File: config.mk
export PLATFORM = asap7
export DESIGN_NAME = bin_to_bcd_serial_flat
export DESIGN_NICKNAME = d
export VERILOG_FILES = /design/src/rtl/bcd_pkg.sv /design/src/rtl/bin_to_bcd_serial_if.sv /design/src/rtl/bin_to_bcd_serial_add3.sv /design/src/rtl/bin_to_bcd_serial.sv /design/src/flat_wrapper.sv
export SDC_FILE = /design/constraint.sdc
export NUM_CORES = 1
export LEC_CHECK = 0
export ABC_AREA = 1
export BUFFER_PORTS_ARGS = -buffer_cell BUFx2_ASAP7_75t_R
export CAP_MARGIN = 20
export CORE_UTILIZATION = 25
export CORNER = BC
export CTS_CLUSTER_DIAMETER = 8
export DETAILED_ROUTE_END_ITERATION = 6
export PLACE_DENSITY = 0.44
export SLEW_MARGIN = 5
export SYNTH_ARGS = -nofsm -noshare
export SYNTH_HDL_FRONTEND = slang
export SYNTH_SLANG_ARGS = --single-unit
File: constraint.sdc
# times in ps, capacitances in fF
create_clock -name clk -period 150 [get_ports clk]
set_input_delay 30 -clock clk [delete_from_list [all_inputs] [get_ports clk]]
set_output_delay 30 -clock clk [all_outputs]
set_load 1 [all_outputs]
File: src/rtl/bcd_pkg.sv
// Shared BCD constants, FSM state encoding and digit width for the binary-to-BCD
// converter and the downstream Excess-3 stage.
package bcd_pkg;

   localparam logic [1:0] ST_IDLE  = 2'd0;
   localparam logic [1:0] ST_SHIFT = 2'd1;
   localparam logic [1:0] ST_DONE  = 2'd2;

   localparam int         BCD_DIGIT_W = 4;
   localparam logic [3:0] ADD3_THRESH = 4'd5;

   typedef enum logic [1:0] {
      S_IDLE  = ST_IDLE,
      S_SHIFT = ST_SHIFT,
      S_DONE  = ST_DONE
   } state_e;

endpackage

File: src/rtl/bin_to_bcd_serial_if.sv
// Valid/ready bundle between a binary producer and the serial BCD converter;
// master is the producer/consumer side, slave is the converter.
interface bin_to_bcd_serial_if #(
   parameter int BIN_W  = 8,
   parameter int DIGITS = 3
);
   logic                  in_valid;
   logic                  in_ready;
   logic [BIN_W-1:0]      bin_in;
   logic                  out_valid;
   logic                  out_ready;
   logic [4*DIGITS-1:0]   bcd_out;
   logic                  busy;

   modport master (
      output in_valid, bin_in, out_ready,
      input  in_ready, out_valid, bcd_out, busy
   );

   modport slave (
      input  in_valid, bin_in, out_ready,
      output in_ready, out_valid, bcd_out, busy
   );
endinterface

File: src/rtl/bin_to_bcd_serial_add3.sv
// One BCD digit correction step of shift-and-add-3: adds 3 when the digit is 5 or more.
// Purely combinational, no handshake.
module bcd_add3_digit
   import bcd_pkg::*;
(
   input  logic [BCD_DIGIT_W-1:0] dig_i,
   output logic [BCD_DIGIT_W-1:0] dig_o
);
   assign dig_o = (dig_i >= ADD3_THRESH) ? dig_i + BCD_DIGIT_W'(3) : dig_i;
endmodule

File: src/rtl/bin_to_bcd_serial.sv
// Serial binary-to-BCD (shift-and-add-3), one bit per clock; result valid BIN_W cycles after accept.
// One conversion in flight: input stalls (in_ready=0) until the result is taken; result held while out_ready=0.
module bin_to_bcd_serial
   import bcd_pkg::*;
#(
   parameter int BIN_W  = 8,
   parameter int DIGITS = 3
) (
   input  logic                 clk,
   input  logic                 rst_n,
   bin_to_bcd_serial_if.slave   bus
);
   localparam int ACC_W = BCD_DIGIT_W * DIGITS;
   localparam int CNT_W = (BIN_W > 1) ? $clog2(BIN_W) : 1;

   // The accumulator drops bits off its top, so it must be able to hold 2**BIN_W-1.
   if (10**DIGITS < 2**BIN_W) begin : g_range_chk
      $error("bin_to_bcd_serial: DIGITS too small for BIN_W");
   end

   state_e             state_q;
   logic [CNT_W-1:0]   cnt_q;
   logic [BIN_W-1:0]   bin_sr_q, bin_sr_d;
   logic [ACC_W-1:0]   bcd_acc_q, bcd_acc_d;
   logic [ACC_W-1:0]   acc_adj;
   logic [ACC_W-1:0]   bcd_out_q;
   logic               in_ready_q;
   logic               out_valid_q;
   logic               busy_q;

   for (genvar k = 0; k < DIGITS; k++) begin : g_dig
      bcd_add3_digit u_add3 (
         .dig_i (bcd_acc_q[k*BCD_DIGIT_W +: BCD_DIGIT_W]),
         .dig_o (acc_adj[k*BCD_DIGIT_W +: BCD_DIGIT_W])
      );
   end

   assign bcd_acc_d = {acc_adj[ACC_W-2:0], bin_sr_q[BIN_W-1]};
   assign bin_sr_d  = bin_sr_q << 1;

   always_ff @(posedge clk) begin
      if (!rst_n) begin
         state_q     <= S_IDLE;
         cnt_q       <= '0;
         bin_sr_q    <= '0;
         bcd_acc_q   <= '0;
         bcd_out_q   <= '0;
         in_ready_q  <= 1'b1;
         out_valid_q <= 1'b0;
         busy_q      <= 1'b0;
      end else begin
         case (state_q)
            S_IDLE: begin
               if (bus.in_valid) begin
                  bin_sr_q   <= bus.bin_in;
                  bcd_acc_q  <= '0;
                  cnt_q      <= '0;
                  state_q    <= S_SHIFT;
                  in_ready_q <= 1'b0;
                  busy_q     <= 1'b1;
               end
            end
            S_SHIFT: begin
               bcd_acc_q <= bcd_acc_d;
               bin_sr_q  <= bin_sr_d;
               cnt_q     <= cnt_q + CNT_W'(1);
               if (cnt_q == CNT_W'(BIN_W - 1)) begin
                  bcd_out_q   <= bcd_acc_d;
                  state_q     <= S_DONE;
                  busy_q      <= 1'b0;
                  out_valid_q <= 1'b1;
               end
            end
            S_DONE: begin
               if (bus.out_ready) begin
                  state_q     <= S_IDLE;
                  out_valid_q <= 1'b0;
                  in_ready_q  <= 1'b1;
               end
            end
            default: begin
               state_q     <= S_IDLE;
               in_ready_q  <= 1'b1;
               out_valid_q <= 1'b0;
               busy_q      <= 1'b0;
            end
         endcase
      end
   end

   assign bus.in_ready  = in_ready_q;
   assign bus.out_valid = out_valid_q;
   assign bus.bcd_out   = bcd_out_q;
   assign bus.busy      = busy_q;

endmodule
File: src/flat_wrapper.sv
// flat-port wrapper written by rule: the top's interface ports become plain ports
module bin_to_bcd_serial_flat import bcd_pkg::*;
#(
   parameter int BIN_W  = 8,
   parameter int DIGITS = 3
)
  (clk, rst_n, bus_in_valid, bus_bin_in, bus_out_ready, bus_in_ready, bus_out_valid, bus_bcd_out, bus_busy);
  bin_to_bcd_serial_if #(.BIN_W(BIN_W), .DIGITS(DIGITS)) bus_i ();
  input  logic clk;
  input  logic rst_n;
  input wire logic [$bits(bus_i.in_valid)-1:0] bus_in_valid;
  input wire logic [$bits(bus_i.bin_in)-1:0] bus_bin_in;
  input wire logic [$bits(bus_i.out_ready)-1:0] bus_out_ready;
  output wire logic [$bits(bus_i.in_ready)-1:0] bus_in_ready;
  output wire logic [$bits(bus_i.out_valid)-1:0] bus_out_valid;
  output wire logic [$bits(bus_i.bcd_out)-1:0] bus_bcd_out;
  output wire logic [$bits(bus_i.busy)-1:0] bus_busy;
  assign bus_i.in_valid = bus_in_valid;
  assign bus_i.bin_in = bus_bin_in;
  assign bus_i.out_ready = bus_out_ready;
  assign bus_in_ready = bus_i.in_ready;
  assign bus_out_valid = bus_i.out_valid;
  assign bus_bcd_out = bus_i.bcd_out;
  assign bus_busy = bus_i.busy;
  bin_to_bcd_serial #(.BIN_W(BIN_W), .DIGITS(DIGITS)) u_core (.clk(clk), .rst_n(rst_n), .bus(bus_i));
endmodule
* Yosys cells after proc, flatten, opt, wreduce, memory -nomap -nowiden *
Index checks and enable logic that the tools add are counted.
Widths: inputs -> output; s select.

storage, ports and cells
  flip-flop bits (word level) = 40
  input bits = 12
  output and inout bits = 15
  logic and storage cells = 54

cells by class
  add/sub/neg operators = 4
  $lt $le $gt $ge = 3
  eq/ne operators = 6
  muxes and demuxes = 22
  bitwise logic cells = 3
  reductions and logical operators = 8

operators with widths
  cell                 count
  $pmux 12 s2          1
  $pmux 8 s2           1
  $ge 4x3->1 const B   3
  $mux 12              1
  $reduce_and 3->1     4
  $pmux 1 s3           3
  $add 4x2->4 const B  2
  $mux 4               2
  $mux 8               1
  $mux 1               6
  $mux 2               3
  $mux 3               2
  $pmux 2 s3           1
  $pmux 3 s2           1
  $ne 2x2->1 const B   2
  $reduce_and 2->1     2
  $add 3x1->3 const B  1
  $add 3x2->3 const B  1
  $eq 3x3->1 const B   1
  $not 1->1            3
  $eq 2x1->1 const B   1
  $eq 2x2->1 const B   1
  $logic_not 2->1      1
  $ne 2x1->1 const B   1
  $reduce_bool 2->1    1

* Longest topological paths before layout *
Gate-level depths: netlist of the first run.

  word-level depth = 3
  mapped depth = 7
  depth with buffers taken out = 7

* Cells and area by module *
From an unflattened synthesis of the first run, not the netlist that was laid out.

second synthesis, totals
  cell total of the unflattened synthesis = 289
  area total of the unflattened synthesis = 36.304 um^2

modules (own cells, without submodules)
  module             instances  cells each  area each (um^2)  sequential area each (um^2)
  bin_to_bcd_serial  1          241         31.012            11.664
  bcd_add3_digit     3          16          1.764             0.000

* Worst setup path before layout of the first run *
OpenSTA, ideal clock, no wires.

  path kind = register to register
  from = register u_core.state_q[1]
  to = register u_core.bcd_out_q[4], in the netlist u_core.bus.bcd_out[4]
  setup time = 15.4 ps
  arrival = 143.5 ps
  required time = 134.6 ps
  setup slack = -8.8 ps
  stages on the path, launching flop included = 8
  buffers on the path = 0
  clock period less this slack = 158.8 ps
  cell sequence = DFFHQNx1 -> INVx2 -> NOR2x2 -> INVx4 -> NOR2x2 -> INVx2 -> NOR2x1 -> NOR2x1

between the ends
  longest elaborated chain between the ends = 2

ends and longest elaborated chain
  what                        line                     RTL
  start, declared             bin_to_bcd_serial.sv:21  state_e state_q;
  start signal, assigned      bin_to_bcd_serial.sv:43  state_q <= S_IDLE;
  start signal, assigned      bin_to_bcd_serial.sv:58  state_q <= S_SHIFT;
  start signal, assigned      bin_to_bcd_serial.sv:69  state_q <= S_DONE;
  $eq 2x1->1                  bin_to_bcd_serial.sv:52  case (state_q)
  $reduce_and 2->1 (no line)  --
  end signal, assigned        bin_to_bcd_serial.sv:47  bcd_out_q <= '0;
  end signal, assigned        bin_to_bcd_serial.sv:68  bcd_out_q <= bcd_acc_d;
  end, declared               bin_to_bcd_serial.sv:26  logic [ACC_W-1:0] bcd_out_q;

No other way between the ends.
A chain may end at the register's enable or synchronous reset.

* Final worst setup path of the first run *
  from = register u_core.state_q[1]
  to = register u_core.bcd_out_q[11], in the netlist u_core.bus.bcd_out[11]

Same word-level chain as after synthesis.

==> results.cfg, run 1 <==
[outcome]
outcome = complete, no violations

[power_and_ir_drop]
switching_share_pct = 27.97
power.total_mw = 0.8278
p_leak_nw = 23.30
p_seq_share_pct = 52.7
ir_drop_uv = 8716
switchingPower_mw = 0.2315
intPower_mw = 0.5962
clock_power_share_pct = 29.4
comb_power_share_pct = 17.9
power_density_mw_per_mm2 = 21560

[setup_path]
critical_path.max_stage_delay_ps = 45
critPathCaptureType = register
reg2reg_depth = 7
critPathMaxFanout = 6
slowest_stage = DFFHQNx2
path_class = reg2reg
worstReg2RegEnd = u_core.bus.bcd_out[11]$_SDFFE_PN0P_
worstPathCellList = INVx2, NOR2x2, INVx4, NOR2x2, INVx2, NAND2x1, AOI21x1
timing.rr.start = u_core.state_q[1]$_SDFFE_PN0P_
start_kind = register
path_buf_inv = 3
arrival_ps = 173
r2r_slack_ps = 8
required_ps = 181
path_delay_family = flip-flops

[die]
die_w_um = 13.31
core_area_um2 = 124.3
die_area_um2 = 177.2
fp.dieH_um = 13.31
pin_count = 27
start_util_pct = 25.73
rows = 41

[synthesis]
syn_area_um2 = 31.99
synth_nets = 268
ys_types = 21
syn_area_per_cell_um2 = 0.1250
synth_seq_area_share_pct = 36.46
yosysWarnings = 1
netlist_instances = 256
ys_ff_latch = 40

[timing]
fin_tns_setup_ps = 0
fmax_mhz = 7055
rsz0062_at_grt = false
period_share_pct = 94.50
setup_violations = 0
fin_crit_ps = 141.8
slew_violations = 0
slew_headroom_pct = 86.09
worst_slack_ps = 8.247
finalHoldViolCount = 0
worst_pin_slew_ps = 44.50
skew_ps = 1.936

[routing]
final_antenna_net_count = 0
drtIter0Drc = 24
wl_m4_um = 32
wl_per_cell_um = 1.392
viasPerCell = 5.180
remaining_drc_errors = 0
wl_um = 533
vias = 1984
first_pass_iters = 2
dr_wl_m3_um = 239
wl_m2_um = 252

[cells_and_area]
antenna_cells = 0
area_growth_pct = 20.05
design_area_um2 = 38.40
layout.cells.most_common = INVx1
nets = 312
n_fill_cell = 588
drive_gt1_share_pct = 26.58
layout_common_cells = INVx1, DFFHQNx1, AOI21x1
stdcell_count = 383

[placement]
dpl_cell_area_um2 = 37.56
dp.cells = 374
place_congestion = 0.4815
place_ws_ps = 4.071
dpl.hpwl_um = 416.7
io_buffers = 26

[clock_tree]
cts_tree = done
clkSinkCount = 40
cts.path.max_buffers = 2
cts-root-buf = BUFx4
cts-resized-gates = 0
clk_pin_slew_worst_paths_ps = 17
h-tree-depth = 2
worstSkewPairLatency_ps = 42
cts_made_buffers = 5

[hold_path]
hold_path.class = in2reg
hold_start = bus_bin_in[1]
whs_endpoint = u_core.bin_sr_q[1]$_SDFFE_PN0P_
hold_depth = 3

[grt]
overflow = 0
grt.total_usage_pct = 3.965
grt_max_degree = 22
grt_pass1_vias = 1961
grt_pass1_wl_um = 907

[flow_run]
maxCapViolations = 0
## state kept, by name, indices dropped and copies added, names as in the netlist
signal	count
u_core.bus.bcd_out	12
u_core.state_q	2
u_core.cnt_q	3
u_core.bin_sr_q	8
u_core.bus.busy	1
u_core.bus.in_ready	1
u_core.bus.out_valid	1
u_core.bcd_acc_q	12
## per-layer routing
metal / GRT usage, % / vias to the layer above / part of all wire (%)
M7: 0 / - / 0
M6: 0 / 0 / 0
M5: 1.044 / 0 / 1.7
M4: 1.768 / 13 / 6.0
M3: 7.057 / 46 / 45
M2: 9.667 / 1031 / 47
M1: - / 894 / -
## worst max-delay path by stage
stage | startpoint | to | slack [ps] | cells past startpoint
after floorplan | u_core.state_q[1]$_SDFFE_PN0P_ | u_core.bus.bcd_out[4]$_SDFFE_PN0P_ | -6 | 7
after global placement | bus_in_valid | u_core.bin_sr_q[2]$_SDFFE_PN0P_ | 4 | 6
after detailed placement | bus_in_valid | u_core.bin_sr_q[2]$_SDFFE_PN0P_ | 4 | 6
after CTS | u_core.state_q[1]$_SDFFE_PN0P_ | u_core.bus.bcd_out[6]$_SDFFE_PN0P_ | 8 | 7
after global routing | u_core.state_q[1]$_SDFFE_PN0P_ | u_core.bus.bcd_out[11]$_SDFFE_PN0P_ | 0.5 | 7
final | u_core.state_q[1]$_SDFFE_PN0P_ | u_core.bus.bcd_out[11]$_SDFFE_PN0P_ | 8 | 7
## tightest hold or removal path, delay by kind of cell
family	cells	cell delay (ps)
AO/OA/AOI/OAI	1	9
AND/OR/NAND/NOR	1	7
buffers and inverters	1	11
## cell families (layout without fill, tap and decap cells)
logic type	Yosys count	after routing	synth area share [%]
xor+xnor	5	5	2.507
flops	40	40	36.46
buf+inv	59	104	10.35
simple gates	74	74	21.97
compound gates	78	78	28.71
## area by class of cell
| class | count | area (um^2) | share of cell area, % |
|---|---|---|---|
| multi-input cells | 157 | 17.07 | 44.46 |
| flip-flops and latches | 40 | 11.68 | 30.41 |
| repair buffers | 53 | 4.534 | 11.81 |
| well taps | 82 | 2.391 | 6.226 |
| inverters | 43 | 1.954 | 5.087 |
| clock buffers | 8 | 0.7727 | 2.012 |
## synthesized netlist by cell type
cell,count,area (um^2)
AND2x2,2,0.1750
AND3x1,3,0.2624
AO21x1,13,1.137
AOI211x1,8,1.400
AOI21x1,34,3.966
AOI22x1,2,0.2916
BUFx2,13,0.9477
BUFx4f,1,0.1166
BUFx6f,2,0.2916
DFFHQNx1,40,11.66
INVx1,40,1.750
INVx2,2,0.1166
INVx4,1,0.08748
NAND2x1,29,2.537
NOR2x1,32,2.799
NOR2x2,2,0.2916
NOR3x1,6,0.9623
OA211x2,1,0.1166
OA21x2,4,0.4082
OAI21x1,16,1.866
XOR2x2,5,0.8019
## stage by stage
stage / hold slack (ps) / util, %
4_1_cts: 1.695 / 30.89
5_1_grt: 1.254 / 30.89
3_5_place_dp: 41.81 / 30.21
2_1_floorplan: 32.81 / -
3_3_place_gp: 41.33 / 30.21
6_report: 2.942 / 30.89
## repair_timing
action                    4_1_cts  5_1_grt
hold buffers                    1        0
hold endpoints to repair        1        0
setup buffers                   0        0
## power groups by stage
stage / registers (mW) / clock network [mW] / logic (mW)
after detailed placement: 0.451 / 0 / 0.150
after global routing: 0.437 / 0.262 / 0.158
after floorplan: 0.452 / 0 / 0.114
final: 0.436 / 0.243 / 0.148
after CTS: 0.436 / 0.252 / 0.151
after global placement: 0.452 / 0 / 0.150
Power figures use the tool's default switching activity.
==> run 2, diff against run 1 <==
--- a/config.mk
+++ b/config.mk
@@ -5,7 +5,6 @@
 export SDC_FILE = /design/constraint.sdc
 export NUM_CORES = 1
 export LEC_CHECK = 0
-export ABC_AREA = 1
 export BUFFER_PORTS_ARGS = -buffer_cell BUFx2_ASAP7_75t_R
 export CAP_MARGIN = 20
 export CORE_UTILIZATION = 25
==> run 2 against run 1 <==
Effect of this change: sequential power shrank 4%; sequential cell count is the same; largest power group unchanged; routed wire length is 9.0% higher; final cell count fell by 6.3%; clock skew increased by 0.21 ps; global-route usage grew 0.58 points; critical path depth down 1; core utilization increased by 0.86 points; synthesized area decreased by 11%; maximum frequency down 3.1%; critical path type unchanged; combinational power fell by 39%.
==> results.cfg, run 2 <==
[timing]
finalHoldViolCount = 0
fmax_mhz = 6834
worst_pin_slew_ps = 56.36
fin_crit_ps = 146.3
rsz0062_at_grt = true
slew_headroom_pct = 82.39
period_share_pct = 97.56
skew_ps = 2.142
setup_violations = 0
fin_tns_setup_ps = 0
fin_worst_hold_slack_ps = 16.93
slew_violations = 0

[setup_path]
r2r_slack_ps = 4
reg2reg_depth = 6
crit_path_frequent_cell = BUFx6f
crit_start = u_core.cnt_q[1]$_SDFFE_PN0P_
critPathCaptureType = register
worstPathCellList = OR3x2, BUFx6f, NOR3x2, BUFx6f, NAND2x1, OA211x2
critPathMaxFanout = 7
path_class = reg2reg
required_ps = 191
slowest_stage = DFFHQNx1
path_buf_inv = 2
timing.rr.start = u_core.cnt_q[1]$_SDFFE_PN0P_
worstReg2RegEnd = u_core.bus.bcd_out[0]$_SDFFE_PN0P_
critical_path.max_stage_delay_ps = 39
arrival_ps = 188
start_kind = register
path_delay_family = simple AND/OR/NAND/NOR gates

[flow_run]
maxCapViolations = 0

[synthesis]
synth_common_cells = DFFHQNx1, INVx1, AO21x1
ys.flop_type = DFFHQNx1
syn_area_um2 = 28.48
ys_types = 22
yosysMostFrequentCell = DFFHQNx1
netlist_instances = 230
synth_async_sr_flop_share_pct = 0
synth_top_area_share_pct = 40.96
synth_largest_area_cell = DFFHQNx1
yosys-top-cells-area = DFFHQNx1, OA211x2, AO21x1, AND3x1, NAND2x1
synth_seq_area_share_pct = 40.96
yosysWarnings = 1
syn_area_per_cell_um2 = 0.1238
ys_ff_latch = 40
synth_nets = 242

[routing]
wl_per_cell_um = 1.618
remaining_drc_errors = 0
wl_um = 581
vias = 2033
viasPerCell = 5.663
first_pass_iters = 2
final_antenna_net_count = 0
drtIter0Drc = 37

[clock_tree]
cts-root-buf = BUFx4
cts.path.max_buffers = 2
cts_tree = done
h-tree-depth = 2
cts_made_buffers = 5
worstSkewPairLatency_ps = 42
hold_buffers = 0
clk_pin_slew_worst_paths_ps = 18
clkSinkCount = 40

[die]
rows = 39
start_util_pct = 25.42
fp.dieH_um = 12.67
die_area_um2 = 160.6
die_w_um = 12.67
core_area_um2 = 112.0
pin_count = 27

[cells_and_area]
stdcell_count = 359
layout.cells.most_common = DFFHQNx1
area_growth_pct = 24.88
drive_gt1_share_pct = 42.35
antenna_cells = 0
nets = 292
layout_common_cells = DFFHQNx1, INVx1, BUFx2

[grt]
grt.total_usage_pct = 4.541
overflow = 0
grt_max_degree = 21
grt_pass1_vias = 1946
grt_pass1_wl_um = 946

[power_and_ir_drop]
power_density_mw_per_mm2 = 22140
ir_drop_uv = 4907
p_leak_nw = 24.28

[placement]
dp.cells = 349
dpl.hpwl_um = 426.5
place_congestion = 0.5103
io_buffers = 26

[outcome]
outcome = complete, no violations

[hold_path]
whs_endpoint = u_core.state_q[1]$_SDFFE_PN0P_
hold_path.class = in2reg
hold_start = bus_out_ready
hold_depth = 4
-- run 2: changes by cell type in the layout (fill, tap and decap cells not counted), sizes merged, moves of 7 or more --
cell	delta
OAI21	-15
NAND2	-10
AO21	+11
OA21	+8
AOI21	-30
AND3	+18
INV	-7
AND2	+8
NOR2	-29
OR3	+7
OA211	+19
-- run 2: repair_timing --
action                                  in CTS  in global routing
resized for setup                            0                  2
endpoints found under the setup margin       0                  8
setup buffers                                0                  2
-- run 2: metal layers --
layer	wire, um	GRT usage [%]
M5	11	1.065
M3	265	8.554
M7	0	0
M4	33	1.767
M2	271	10.85
M6	0	0
-- run 2: cells by family (layout without fill, tap and decap cells) --
| logic type | count (synthesis) | in the layout | share of synthesized area [%] |
|---|---|---|---|
| buffers and inverters | 49 | 100 | 9.421 |
| DFF | 40 | 40 | 40.96 |
| xor gates and xnor gates | 2 | 2 | 1.126 |
| and+or+nand+nor | 69 | 69 | 21.97 |
| AOI/OAI and AO/OA | 70 | 70 | 26.52 |
-- run 2: worst max path at each step --
stage                                          end  slack [ps]  cells after the start
2_1_floorplan   u_core.bus.bcd_out[3]$_SDFFE_PN0P_         -14                      5
3_3_place_gp   u_core.bus.bcd_out[11]$_SDFFE_PN0P_          -2                      4
3_5_place_dp   u_core.bus.bcd_out[11]$_SDFFE_PN0P_          -3                      4
4_1_cts         u_core.bus.bcd_out[8]$_SDFFE_PN0P_           2                      5
5_1_grt               u_core.cnt_q[2]$_SDFFE_PN0P_          -1                      5
6_report        u_core.bus.bcd_out[0]$_SDFFE_PN0P_           4                      6
-- run 2: stage by stage --
stage | utilization (%) | area [um^2] | worst slack, ps | power [mW]
after floorplan | - | 28.71 | -14.15 | 0.5029
final | 31.75 | 35.56 | 3.665 | 0.7873
after CTS | 31.55 | 35.34 | 2.325 | 0.7940
after detailed placement | 30.76 | 34.45 | -2.764 | 0.5267
after global routing | 31.75 | 35.56 | -1.079 | 0.8090
after global placement | 30.76 | 34.45 | -1.895 | 0.5267
-- run 2: cell type report --
cell class / count / area, um^2
fillers: 543 / 76.46
multi-input cells: 141 / 14.14
flip-flops and latches: 40 / 11.66
repair buffers: 57 / 5.045
well taps: 78 / 2.274
inverters: 35 / 1.545
clock buffers: 7 / 0.8165
clock inverters: 1 / 0.07290
-- run 2: worst reg2reg max path, stage delays in order (launching register included) --
cell,delay [ps]
DFFHQNx1,39
OR3x2,28
BUFx6f,14
NOR3x2,14
BUFx6f,18
NAND2x1,7
OA211x2,25
-- run 2: report_power, final --
| part | switching (mW) | internal, mW |
|---|---|---|
| sequential | 0.00781 | 0.412 |
| combinational | 0.0445 | 0.0461 |
| clock | 0.140 | 0.137 |
| total | 0.192 | 0.595 |
==> run 3, diff against run 2 <==
--- a/config.mk
+++ b/config.mk
@@ -7,11 +7,11 @@
 export LEC_CHECK = 0
 export BUFFER_PORTS_ARGS = -buffer_cell BUFx2_ASAP7_75t_R
 export CAP_MARGIN = 20
-export CORE_UTILIZATION = 25
+export CORE_UTILIZATION = 35
 export CORNER = BC
 export CTS_CLUSTER_DIAMETER = 8
 export DETAILED_ROUTE_END_ITERATION = 6
-export PLACE_DENSITY = 0.44
+export PLACE_DENSITY = 0.56
 export SLEW_MARGIN = 5
 export SYNTH_ARGS = -nofsm -noshare
 export SYNTH_HDL_FRONTEND = slang
==> run 3 against run 2 <==
Effect of this change: the flow now finishes with violations (setup timing); highest routed layer unchanged; critical path depth shrank 2; worst hold slack gained 1.0 ps; die area shrank 24%; first-iteration DRC count grew 14%; sequential power is essentially flat; worst setup slack lost 4.8 ps; final cell count shrank 6.1%; global-route usage grew 0.97 points.
==> results.cfg, run 3 (same netlist as run 2, synthesis figures left out) <==
[timing]
period_share_pct = 100.7
setup_violations = 4
rsz0062_at_grt = true
slew_headroom_pct = 87.43
worst_slack_ps = -1.113
finalHoldViolCount = 0
fmax_mhz = 6618
slew_violations = 0
worst_pin_slew_ps = 40.23
skew_ps = 3.288
fin_crit_ps = 151.1
fin_tns_setup_ps = -2.766

[clock_tree]
cts_tree = done
clkSinkCount = 40
h-tree-depth = 2
cts-root-buf = BUFx2
cts_made_buffers = 5
cts.path.max_buffers = 2
worstSkewPairLatency_ps = 39
clk_pin_slew_worst_paths_ps = 26

[hold_path]
hold_path.class = in2reg
hold_start = rst_n
whs_endpoint = u_core.cnt_q[1]$_SDFFE_PN0P_
hold_depth = 2

[routing]
drtIter0Drc = 42
first_pass_iters = 3
wl_m4_um = 35
top_layer = M5
wl_um = 510
final_antenna_net_count = 0
wl_per_cell_um = 1.513
remaining_drc_errors = 0
dr_wl_m3_um = 237
viasPerCell = 5.923
wl_m2_um = 224
vias = 1996

[setup_path]
r2r_slack_ps = -1
critPathMaxFanout = 5
start_kind = register
timing.rr.start = u_core.cnt_q[2]$_SDFFE_PN0P_
path_buf_inv = 0
crit_path_frequent_cell = OR3x2
critPathCaptureType = register
slowest_stage = DFFHQNx1
critical_path.max_stage_delay_ps = 42
path_delay_family = simple AND/OR/NAND/NOR gates
worstPathCellList = OR3x2, OR3x2, OR3x1, OA211x2
arrival_ps = 191
path_class = reg2reg
required_ps = 189
reg2reg_depth = 4
worstReg2RegEnd = u_core.bus.bcd_out[3]$_SDFFE_PN0P_

[cells_and_area]
area_growth_pct = 19.46
n_fill_cell = 428
register_area_um2 = 11.66
layout.cells.most_common = DFFHQNx1
drive_gt1_share_pct = 40.22
fin_util_pct = 42.59
nets = 282
layout_common_cells = DFFHQNx1, INVx1, BUFx2
antenna_cells = 0
stdcell_count = 337
multi_input_area_um2 = 14.14

[power_and_ir_drop]
p_leak_nw = 22.61
ir_drop_uv = 4237
power_density_mw_per_mm2 = 20980

[die]
die_w_um = 11.02
rows = 33
die_area_um2 = 121.4
core_area_um2 = 79.87
start_util_pct = 35.65
fp.dieH_um = 11.02
pin_count = 27

[grt]
overflow = 0
grt.total_usage_pct = 5.509
grt_pass1_vias = 1903
grt_pass1_wl_um = 869
grt_max_degree = 24

[outcome]
outcome = complete, but fails checks
violations = setup timing

[placement]
dpl.hpwl_um = 368.4
place_congestion = 0.5595
io_buffers = 26
dp.cells = 325

[flow_run]
maxCapViolations = 0
run 3: worst max-delay path by stage:
| stage | from | slack [ps] | endpoint | cells past startpoint |
|---|---|---|---|---|
| final | u_core.cnt_q[2]$_SDFFE_PN0P_ | -1 | u_core.bus.bcd_out[3]$_SDFFE_PN0P_ | 4 |
| after global routing | u_core.cnt_q[1]$_SDFFE_PN0P_ | -5 | u_core.bus.bcd_out[7]$_SDFFE_PN0P_ | 4 |
| after floorplan | u_core.cnt_q[0]$_SDFFE_PN0P_ | -14 | u_core.bus.bcd_out[3]$_SDFFE_PN0P_ | 5 |
| after detailed placement | u_core.cnt_q[1]$_SDFFE_PN0P_ | -8 | u_core.bus.bcd_out[3]$_SDFFE_PN0P_ | 4 |
| after CTS | u_core.cnt_q[2]$_SDFFE_PN0P_ | -2 | u_core.bus.bcd_out[3]$_SDFFE_PN0P_ | 4 |
| after global placement | u_core.cnt_q[2]$_SDFFE_PN0P_ | -7 | u_core.bus.bcd_out[7]$_SDFFE_PN0P_ | 4 |
run 3: area by class of cell:
type | count | share of cell area (%)
clock buffer | 8 | 1.843
inverter | 35 | 4.544
multi-input combinational | 141 | 41.58
sequential | 40 | 34.29
tap | 66 | 5.658
timing repair buffer | 47 | 12.09
run 3: timing repair:
item                       in CTS  in global routing
setup endpoints to repair       6                 20
cloned                          0                  0
resized for setup               1                  2
hold buffers                    0                  0
setup buffers                   4                  0
pin swaps                       3                  5
run 3: through the flow:
stage | power (mW) | worst slack [ps] | hold slack [ps] | area, um^2
floorplan | 0.5029 | -14.15 | 34.83 | 28.71
global placement | 0.5219 | -6.549 | 40.64 | 32.88
detailed placement | 0.5219 | -7.697 | 40.41 | 32.88
CTS | 0.7198 | -1.675 | 16.59 | 33.99
global route | 0.7333 | -4.938 | 17.36 | 34.02
finish | 0.7135 | -1.113 | 17.97 | 34.02
run 3: per-layer routing:
| metal | up-vias | track usage [%] |
|---|---|---|
| M5 | 0 | 1.638 |
| M6 | 0 | 0 |
| M2 | 1043 | 12.57 |
| M4 | 18 | 2.168 |
| M1 | 850 | - |
| M7 | - | 0 |
| M3 | 85 | 10.54 |
run 3: where the power goes:
group / total (mW) / leakage [nW] / switching [mW] / internal [mW]
Clock: 0.208 / 0.391 / 0.130 / 0.0780
Combinational: 0.0860 / 15.7 / 0.0426 / 0.0434
Sequential: 0.419 / 6.52 / 0.00804 / 0.411
Total: 0.714 / 22.6 / 0.181 / 0.533
